[src/rtl/ifu_dynbpu.sv]
// ifu_dynbpu: decode-stage predictor with 2-bit BHT; return-address stack built when E203_BPU_RAS_EN is defined
module ifu_dynbpu #(
  parameter int PC_SIZE   = 32,
  parameter int BHT_DEPTH = 64,
  parameter int RAS_DEPTH = 4
) (
  input  logic               clk,
  input  logic               rst,
  input  logic [PC_SIZE-1:0] pc,
  input  logic               dec_i_valid,
  input  logic               dec_jal,
  input  logic               dec_jalr,
  input  logic               dec_bxx,
  input  logic               dec_rvc,
  input  logic [PC_SIZE-1:0] dec_bjp_imm,
  input  logic               dec_rd_link,
  input  logic               dec_rs1_link,
  input  logic               dec_rs1_x0,
  input  logic [PC_SIZE-1:0] rf2bpu_x1,
  input  logic               x1_dep,
  input  logic               upd_valid,
  input  logic [PC_SIZE-1:0] upd_pc,
  input  logic               upd_taken,
  input  logic               upd_flush,
  output logic               prdt_taken,
  output logic [PC_SIZE-1:0] prdt_pc,
  output logic               bpu_wait
);
  localparam int IW = $clog2(BHT_DEPTH);
  logic [1:0] bht_q [BHT_DEPTH];
  logic [IW-1:0] pidx, uidx;
  logic [1:0] ucnt, ucnt_d;
  logic ret, x1_known, jalr_known, known, unused;
  logic [PC_SIZE-1:0] ras_top, op1, sum, tgt, link;
  assign pidx = pc[IW:1];
  assign uidx = upd_pc[IW:1];
  assign ucnt = bht_q[uidx];
  assign ucnt_d = upd_taken ? ((ucnt == 2'b11) ? ucnt : ucnt + 2'd1)
                            : ((ucnt == 2'b00) ? ucnt : ucnt - 2'd1);
  always_ff @(posedge clk)
    if (rst) for (int i = 0; i < BHT_DEPTH; i++) bht_q[i] <= 2'b01;
    else if (upd_valid) bht_q[uidx] <= ucnt_d;
  assign ret = dec_jalr & dec_rs1_link;
  assign link = pc + (dec_rvc ? PC_SIZE'(2) : PC_SIZE'(4));
  assign jalr_known = dec_rs1_x0 | (dec_rs1_link & x1_known);
  assign op1 = dec_jalr ? (dec_rs1_x0 ? '0 : ras_top) : pc;
  assign sum = op1 + dec_bjp_imm;
  assign tgt = dec_jalr ? {sum[PC_SIZE-1:1], 1'b0} : sum;
  assign known = dec_jal | dec_bxx | (dec_jalr & jalr_known);
  // Outputs fall back to the fetch PC whenever no target can be produced
  assign prdt_taken = dec_i_valid & (dec_jal | (dec_bxx & bht_q[pidx][1]) | (dec_jalr & jalr_known));
  assign prdt_pc = (dec_i_valid & known) ? tgt : pc;
`ifdef E203_BPU_RAS_EN
  localparam int RW = $clog2(RAS_DEPTH);
  localparam logic [RW:0] RFULL = (RW+1)'(RAS_DEPTH);
  logic [PC_SIZE-1:0] ras_q [RAS_DEPTH];
  logic [RW-1:0] ptr_q, top;
  logic [RW:0] cnt_q;
  logic fire, push, pop;
  assign top = ptr_q - RW'(1);
  assign ras_top = ras_q[top];
  assign x1_known = cnt_q != '0;
  assign bpu_wait = 1'b0;
  assign fire = dec_i_valid & ~bpu_wait;
  assign push = fire & (dec_jal | dec_jalr) & dec_rd_link;
  assign pop = fire & ret & ~dec_rd_link & x1_known;
  // A link-to-link jalr on a non-empty stack swaps the top in place
  always_ff @(posedge clk)
    if (rst | upd_flush) begin
      ptr_q <= '0;
      cnt_q <= '0;
    end else if (push & ret & x1_known) ras_q[top] <= link;
    else if (push) begin
      ras_q[ptr_q] <= link;
      ptr_q <= ptr_q + RW'(1);
      cnt_q <= (cnt_q == RFULL) ? cnt_q : cnt_q + (RW+1)'(1);
    end else if (pop) begin
      ptr_q <= top;
      cnt_q <= cnt_q - (RW+1)'(1);
    end
  assign unused = ^{rf2bpu_x1, x1_dep, upd_pc};
`else
  assign ras_top = rf2bpu_x1;
  assign x1_known = 1'b1;
  assign bpu_wait = dec_i_valid & ret & x1_dep;
  assign unused = ^{dec_rvc, dec_rd_link, upd_flush, link, upd_pc};
`endif
endmodule
[config.mk]
export PLATFORM = asap7
export DESIGN_NAME = ifu_dynbpu
export DESIGN_NICKNAME = d
export VERILOG_FILES = /design/src/rtl/ifu_dynbpu.sv
export SDC_FILE = /design/constraint.sdc
export NUM_CORES = 1
export LEC_CHECK = 0
export ABC_CLOCK_PERIOD_IN_PS = 280
export BUFFER_PORTS_ARGS = -buffer_cell BUFx2_ASAP7_75t_R
export CORE_MARGIN = 1
export CORE_UTILIZATION = 35
export CORNER = BC
export CTS_BUF_LIST = BUFx8_ASAP7_75t_R
export DETAILED_ROUTE_END_ITERATION = 7
export GPL_TIMING_DRIVEN = 1
export HOLD_SLACK_MARGIN = 6.0
export PLACE_DENSITY = 0.64
export SYNTH_ARGS = -nofsm -noshare
export SYNTH_HDL_FRONTEND = slang
export SYNTH_SLANG_ARGS = --single-unit
[constraint.sdc]
# times in ps, capacitances in fF
create_clock -name clk -period 280 [get_ports clk]
set_clock_uncertainty 10 [all_clocks]
set_input_delay 14 -clock clk [delete_from_list [all_inputs] [get_ports clk]]
set_output_delay 14 -clock clk [all_outputs]
set_load 2 [all_outputs]
==> results.toml, run 1 <==
[cts]
numCtsBuffers = 17
htreeDepth = 4
clockBufferDepth = 2
clk_pin_slew_ps = 13
cts_tree = "built"
clock_latency_ps = 54
root_buffer = "BUFx8"
cts.sinks = 128

[timing]
fin_crit_sh_pct = 104
rsz0062_at_grt = "true"
fmax_ghz = 3.43
fin_crit_ps = 292
slew-limit-headroom_pct = 25.5
hold_violations = 0
setup_tns_ps = -95.7
slew_viol_final = 0
worst-slew-pin-transition_ps = 238
setup_ws_ps = -11.7
setup_viol = 18

[route]
route.detailed.drc = 0
vias = 15200
antenna_left = 0
drt_pass1_iterations = 6
wire_per_inst_um = 2.56
via_per_inst = 7.92
drt-total-wl_mm = 4.92
drt_iter0_markers = 292

[outcome]
status = "finished, violations left"
violations = "setup timing"

[flow_run]
cap_violations = 0

[power_and_ir_drop]
internal-power_mw = 1.42
powerDensity_nw_per_um2 = 10600
p_seq_share_pct = 33.1
switchingPower_mw = 0.698
p_sw_share_pct = 32.9
comb_power_share_pct = 37.1
p_leak_nw = 143
p_clk_share_pct = 29.8
vdd_drop_max_v = 0.00431
fin_total_pwr_mw = 2.12

[floorplanning]
core-area_sq_um = 470
initial_core_util_pct = 35.4
rows = 80
die_area_sq_um = 567
ios = 176
die_x_um = 23.8
die_h_um = 23.8

[critical_path]
crit_path_start_kind = "input pin"
critPathMaxStageDelay_ps = 29
slowest_stage = "AO32x1"
worstSetupEndpointType = "primary output"
cp.arrival_ps = 268
worstPathCellList = "BUFx12f, INVx5, AND2x4, AO32x1, FAx1, INVx1, OA21x2, OA21x2, OA21x2, OA211x2, OA21x2, OA211x2, AO221x1, BUFx3"
cp_num_buf_inv = 4
required_ps = 256
crit_family = "compound AO/OA/AOI/OAI gates"
path_common_cell = "OA21x2"
cp_max_fo = 4
worstSetupPathType = "in -> out"

[synth]
ys_seq_area_share_pct = 22.4
ys_warn_count = 1
netlist_instances = 1452
ys_ff_latch = 128
ys_types = 46
mappedNetlistNets = 1595
syn_area_sq_um = 167
syn_avg_cell_area_sq_um = 0.115

[finish]
layout_common_cells = "199 x BUFx3, 164 x AO21x1, 151 x OA21x2, 144 x INVx1, 136 x BUFx2"
nets = 1890
largest_register_ffs = 128
layout_commonest_cell = "BUFx3"
largest_registers = "bht_q: 128 flops"
top_register = "bht_q"
drive_above_1_share_pct = 45.8
antenna_cells = 0
final_cells = 1920
syn_to_final_growth_pct = 20.2

[grt]
grt_pass1_wl_mm = 7.36
globalRoute.totalOverflow = 0
grt_usage_pct = 10.3
grt_max_degree = 80
grt_pass1_vias = 13500

[placed_design]
dp_hpwl_mm = 3.82
globalplace.congestion = 0.607
dpl.cell_count = 1873
io_buffers = 146

[min_path]
holdCritPathClass = "in -> reg"
## synth_stat cells, drive strengths merged
library cell  instances  area share, %
AO21                165            8.7
OA21                151            9.3
INV                 150            4.0
DFFHQN              128             22
NAND2               101            5.4
AND2                 93            4.9
BUF                  93            5.0
OR3                  89            4.7
OAI21                68            4.8
AND3                 62            3.3
OA211                54            3.8
NAND3                45            4.3
NOR2                 32            1.7
OAI22                32            2.8
MAJ                  28            2.2
OR4                  27            1.7
AO221                19            1.7
OR2                  18           0.95
AND4                 16           0.98
OA22                 14            1.2
AOI211               10            1.1
XOR2                 10           0.96
AO22                  9           0.72
AOI21                 8           0.56
AO31                  6           0.84
XNOR2                 6           0.58
AO32                  5           0.35
AND5                  2           0.14
AO211                 2           0.28
AO222                 2           0.21
OA222                 2           0.21
AOI221                1           0.12
FA                    1           0.12
NOR3                  1          0.096
OA31                  1           0.13
OA33                  1          0.088
## timing repair
action,in CTS,in global routing
setup buffers,7,5
hold buffers,2,0
resized for setup,26,7
pin swaps,23,20
endpoints found under the hold margin,8,0
gates cloned,1,0
setup endpoints to repair,27,142
## tightest hold or removal path, cell delays in order
cell and delay (ps):
BUFx2 10, BUFx2 13, BUFx2 14, INVx2 15
NAND3x1 9, OA21x2 12
## metal layers
metal  wire, um  up-vias  part of all wire (%)  global-route usage [%]
M2         1780     8278                    36                    23.7
M4          594      117                    12                    2.39
M1            -     5772                     -                       -
M5          122        2                   2.5                    2.06
M6            0        0                     0                       0
M7            0        -                     0                       0
M3         2420     1045                    49                    21.5
## final timing paths
kind / startpoint / end / slack [ps] / cells after the start
max: dec_rs1_x0 / prdt_pc[30] / -12 / 14
min: rst / bht_q[58][0]$_SDFFCE_PN1P_ / 16 / 6
max reg2reg: bht_q[58][1]$_SDFFCE_PN0P_ / bht_q[5][1]$_SDFFCE_PN0P_ / 4 / 11
min reg2reg: bht_q[55][0]$_SDFFCE_PN1P_ / bht_q[55][0]$_SDFFCE_PN1P_ / 35 / 2
## metrics by stage
| stage | cell area (sq um) | util (%) | hold slack, ps | worst slack, ps |
|---|---|---|---|---|
| 2_1_floorplan | 167 | - | 30.6 | -19.1 |
| 5_1_grt | 200 | 42.6 | 17.3 | -18.3 |
| 6_report | 200 | 42.6 | 15.5 | -11.7 |
| 3_3_place_gp | 194 | 41.2 | 34.6 | -25.7 |
| 4_1_cts | 200 | 42.5 | 15.4 | -8.09 |
| 3_5_place_dp | 194 | 41.2 | 35.0 | -26.6 |
## cell type report
type                            instances  area (sq um)
Timing Repair Buffer                  368          32.6
Clock buffer                           19          3.32
Fill cell                            2415           270
Clock inverter                         13          1.06
Multi-Input combinational cell       1081           115
Inverter                              150          6.74
Tap cell                              160          4.67
Sequential cell                       128          37.3
Timing Repair inverter                  1        0.0583
## power by group through the flow
stage          registers (mW)  clock network [mW]  logic (mW)
6_report                0.701               0.633       0.786
3_3_place_gp            0.724                   0       0.761
2_1_floorplan           0.723                   0       0.543
3_5_place_dp            0.724                   0       0.764
5_1_grt                 0.701               0.657       0.812
4_1_cts                 0.701               0.634       0.777
## cells by family after synthesis
group           after synthesis  share of synthesized area (%)
fa+ha+maj                    29                           2.35
xor+xnor                     16                           1.54
flops                       128                           22.4
buf+inv                     243                           8.93
simple gates                486                           28.1
compound gates              550                           36.7
Power figures use the tool's default switching activity.
==> inputs of run 2 (changes only) <==
ABC_AREA = 1   (was default)
PLACE_DENSITY = 0.63   (was 0.64)
SKIP_CTS_REPAIR_TIMING = 1   (was default)
==> results.toml, run 2 <==
[floorplanning]
die_x_um = 25.2
rows = 85
ios = 176
die_area_sq_um = 634
die_h_um = 25.2
core-area_sq_um = 530
initial_core_util_pct = 35.5

[synth]
netlist_instances = 1711
yosysMostFrequentCell = "NAND2x1"
ys_top_cells_by_area = "DFFHQNx1 20%, NAND2x1 11%, OAI21x1 10%"
yosys_most_used_dff = "DFFHQNx1"
yosys.area.top_type = "DFFHQNx1"
synth_top_area_share_pct = 19.8
ys_seq_area_share_pct = 19.8
ys_warn_count = 1
ys_types = 40
synthTopCellsByCount = "231 x NAND2x1, 229 x INVx1, 175 x NOR2x1"
syn_area_sq_um = 188
synth_async_sr_flop_share_pct = 0
mappedNetlistNets = 1854
ys_ff_latch = 128
syn_avg_cell_area_sq_um = 0.110

[cts]
root_buffer = "BUFx8"
cts.sinks = 128
clk_pin_slew_ps = 14
clockBufferDepth = 2
htreeDepth = 4
numCtsBuffers = 17
clock_latency_ps = 50
cts_tree = "built"

[placed_design]
dpl.cell_count = 2103
place_area_sq_um = 210
io_buffers = 146
globalplace.congestion = 0.578
dp_slack_ps = -9.67
dp_hpwl_mm = 3.80

[route]
route.detailed.drc = 0
drt_iter0_markers = 154
dr_wl_m3_mm = 2.43
vias = 15300
wire_per_inst_um = 2.25
drt-total-wl_mm = 4.84
drt_pass1_iterations = 4
wl_m4_um = 440
antenna_left = 0
via_per_inst = 7.12
wl_m2_mm = 1.88

[finish]
syn_to_final_growth_pct = 16.7
layout_commonest_cell = "INVx1"
antenna_cells = 0
fin_util_pct = 41.4
largest_registers = "bht_q: 128 flops"
largest_register_ffs = 128
nets = 2113
finalInstanceArea_sq_um = 220
top_register = "bht_q"
layout_common_cells = "229 x INVx1, 227 x NAND2x1, 169 x OAI21x1, 166 x NOR2x1, 162 x AOI21x1"
drive_above_1_share_pct = 30.4
final_cells = 2153

[critical_path]
worstSetupEndpointType = "primary output"
cp_num_buf_inv = 4
reg2reg_slack_ps = 27
worstSetupPathType = "in -> out"
cp_max_fo = 6
required_ps = 256
endpoint = "prdt_pc[25]"
reg2reg_from = "bht_q[24][1]$_SDFFCE_PN0P_"
path_depth = 15
slowest_stage = "XNOR2x2"
ff2ff_path_depth = 11
critPathLaunch = "dec_rs1_x0"
rr_endpoint = "bht_q[31][1]$_SDFFCE_PN0P_"
cp.arrival_ps = 255
crit_family = "simple AND/OR/NAND/NOR gates"
critPathMaxStageDelay_ps = 32
worstPathCellList = "BUFx12f, INVx5, NAND2x2, BUFx6f, OAI21x1, XNOR2x2, NOR2x2, NAND2x2, NOR2x1, AND2x2, NAND2x1, NAND2x1, XOR2x1, AOI21x1, BUFx3"
crit_path_start_kind = "input pin"

[timing]
fin_crit_ps = 279
slew_viol_final = 0
hold_violations = 0
setup_viol = 0
hold_ws_ps = 16.3
slew-limit-headroom_pct = 60.2
worst-slew-pin-transition_ps = 127
rsz0062_at_grt = "true"
setup_ws_ps = 0.690
fin_crit_sh_pct = 99.8
fmax_ghz = 3.58
setup_tns_ps = 0

[min_path]
holdCritPathClass = "in -> reg"

[power_and_ir_drop]
vdd_drop_max_v = 0.00446
fin_total_pwr_mw = 2.29
p_leak_nw = 149
powerDensity_nw_per_um2 = 10400

[grt]
grt_usage_pct = 9.02
grt_pass1_wl_mm = 7.37
grt_max_degree = 65
grt_pass1_vias = 14200
globalRoute.totalOverflow = 0

[flow_run]
cap_violations = 0

[outcome]
status = "finished, final reports clean"
==> run 2: report_power, final <==
| part | leakage [nW] | switching (mW) | internal, mW |
|---|---|---|---|
| registers | 18.5 | 0.00199 | 0.693 |
| clock network | 3.81 | 0.345 | 0.315 |
| logic | 126 | 0.528 | 0.402 |
==> run 2: final cells by class <==
class / instances / area, sq um
timing repair inverter: 1 / 0.0875
sequential: 128 / 37.3
multi-input combinational: 1248 / 130
timing repair buffer: 332 / 30.3
clock inverter: 15 / 2.58
clock buffer: 17 / 2.97
tap: 170 / 4.96
inverter: 242 / 10.9
fill: 2643 / 311
==> run 2: cell families (layout without fill, tap and decap cells) <==
kind of cell / after synthesis / after routing / synth area share, %
AOI/OAI and AO/OA: 481 / 481 / 28.4
buffers and inverters: 335 / 607 / 11.3
xor gates and xnor gates: 67 / 67 / 5.74
DFF: 128 / 128 / 19.8
adders and majority gates: 1 / 1 / 0.108
and+or+nand+nor: 699 / 699 / 34.6
==> run 2: per-layer routing <==
layer | share of wire (%) | global-route usage, % | up-vias
M1 | - | - | 6060
M2 | 39 | 21.1 | 8319
M4 | 9.1 | 1.86 | 86
M3 | 50 | 19.1 | 864
M5 | 1.9 | 1.44 | 4
M7 | 0 | 0 | -
M6 | 0 | 0 | 0
==> run 2: tightest hold or removal path: cells and delay by family <==
kind / cells / cell delay [ps]
buffers and inverters: 2 / 44
AO/OA/AOI/OAI: 1 / 5
AND/OR/NAND/NOR: 1 / 21
==> run 2: worst min path at each step <==
stage,slack (ps),to,from,cells past startpoint
floorplan,30,prdt_pc[23],pc[23],2
global placement,34,bht_q[45][1]$_SDFFCE_PN0P_,bht_q[45][1]$_SDFFCE_PN0P_,2
detailed placement,34,bht_q[51][1]$_SDFFCE_PN0P_,bht_q[51][1]$_SDFFCE_PN0P_,2
CTS,18,bht_q[44][1]$_SDFFCE_PN0P_,rst,4
global route,18,bht_q[28][1]$_SDFFCE_PN0P_,rst,4
finish,16,bht_q[44][1]$_SDFFCE_PN0P_,rst,4
==> inputs of run 3 (changes only) <==
CTS_CLUSTER_DIAMETER = 15   (was default)
SETUP_SLACK_MARGIN = 50.0   (was default)
==> results.toml, run 3 (synthesized netlist as in run 2, its figures left out) <==
[outcome]
status = "finished, violations left"
violations = "setup timing"

[floorplanning]
initial_core_util_pct = 35.5
die_area_sq_um = 634
core-area_sq_um = 530
die_h_um = 25.2
ios = 176
rows = 85
die_x_um = 25.2

[finish]
largest_register_ffs = 128
final_cells = 2193
nets = 2153
largest_registers = "bht_q: 128 flops"
top_register = "bht_q"
antenna_cells = 0
syn_to_final_growth_pct = 20.1
drive_above_1_share_pct = 32.4
layout_commonest_cell = "NAND2x1"
fillCellCount = 2623
layout_common_cells = "228 x NAND2x1, 211 x INVx1, 183 x BUFx3, 169 x OAI21x1, 168 x NOR2x1"

[critical_path]
worstSetupEndpointType = "primary output"
required_ps = 256
crit_path_start_kind = "input pin"
cp.arrival_ps = 265
cp_max_fo = 6
worstSetupPathType = "in -> out"

[timing]
slew_viol_final = 0
fin_crit_ps = 289
fin_crit_sh_pct = 103
slew-limit-headroom_pct = 58.9
hold_violations = 0
setup_ws_ps = -8.67
worst-slew-pin-transition_ps = 131
fmax_ghz = 3.46
hold_ws_ps = 10.2
rsz0062_at_grt = "true"
setup_tns_ps = -35.7
setup_viol = 11

[flow_run]
cap_violations = 0

[grt]
grt_pass1_wl_mm = 7.46
grt_max_degree = 65
grt_usage_pct = 9.17
grt_pass1_vias = 14300
globalRoute.totalOverflow = 0

[min_path]
holdCritPathClass = "in -> reg"

[placed_design]
dpl.cell_count = 2078
io_buffers = 146
dp_hpwl_mm = 3.83
globalplace.congestion = 0.586

[cts]
root_buffer = "BUFx8"
cts_tree = "built"
clockBufferDepth = 2
htreeDepth = 4
clk_pin_slew_ps = 13
clock_latency_ps = 50
cts.sinks = 128
numCtsBuffers = 17

[route]
drt-total-wl_mm = 5.14
via_per_inst = 7.15
wire_per_inst_um = 2.35
route.detailed.drc = 0
drt_pass1_iterations = 5
antenna_left = 0
vias = 15700
drt_iter0_markers = 165

[power_and_ir_drop]
p_leak_nw = 158
vdd_drop_max_v = 0.00428
powerDensity_nw_per_um2 = 10500
fin_total_pwr_mw = 2.37
run 3: layout make-up:
cell class                      instances  area, sq um  share of cell area, %
Multi-Input combinational cell       1248          130                   57.7
Sequential cell                       128         37.3                   16.5
Timing Repair Buffer                  373         37.0                   16.4
Inverter                              242         11.2                   4.98
Tap cell                              170         4.96                   2.19
Clock buffer                           19         3.32                   1.47
Clock inverter                         13         1.68                  0.742
run 3: layer usage:
metal / vias to the layer above / wire, um / GRT usage [%]
M7: - / 0 / 0
M6: 0 / 0 / 0
M5: 0 / 100 / 1.54
M4: 90 / 512 / 1.60
M3: 937 / 2590 / 19.5
M2: 8520 / 1940 / 21.6
M1: 6139 / - / -
run 3: power breakdown:
| part | internal [mW] | total, mW | switching (mW) |
|---|---|---|---|
| Sequential | 0.693 | 0.695 | 0.00206 |
| Combinational | 0.461 | 1.01 | 0.550 |
| Clock | 0.339 | 0.665 | 0.327 |
run 3: stage by stage:
stage / setup slack [ps] / util (%) / cell area (sq um)
2_1_floorplan: 25.8 / - / 189
3_3_place_gp: -14.1 / 39.2 / 208
3_5_place_dp: -14.7 / 39.2 / 208
4_1_cts: -14.9 / 40.2 / 213
5_1_grt: -17.0 / 42.6 / 226
6_report: -8.67 / 42.6 / 226
run 3: path summary, 6_finish.rpt:
kind / to / cells past startpoint / start / slack [ps]
worst min-delay path: bht_q[45][1]$_SDFFCE_PN0P_ / 4 / rst / 10
worst max register to register: bht_q[38][0]$_SDFFCE_PN1P_ / 13 / bht_q[25][1]$_SDFFCE_PN0P_ / 23
worst min register to register: bht_q[50][1]$_SDFFCE_PN0P_ / 2 / bht_q[50][1]$_SDFFCE_PN0P_ / 35
worst max-delay path: prdt_pc[21] / 17 / dec_rs1_x0 / -9
run 3: critical path, cell delays in order:
cell and delay [ps]:
BUFx12f 11, INVx8 5, NAND2x2 8, BUFx6f 16
BUFx12f 13, BUFx6f 14, OAI21x1 10, BUFx3 18
XNOR2x2 28, NOR2x2 10, AOI21x1 14, OAI21x1 23
OAI21x1 11, NAND2x1 13, XOR2x2 26, AOI21x1 7
BUFx3 15
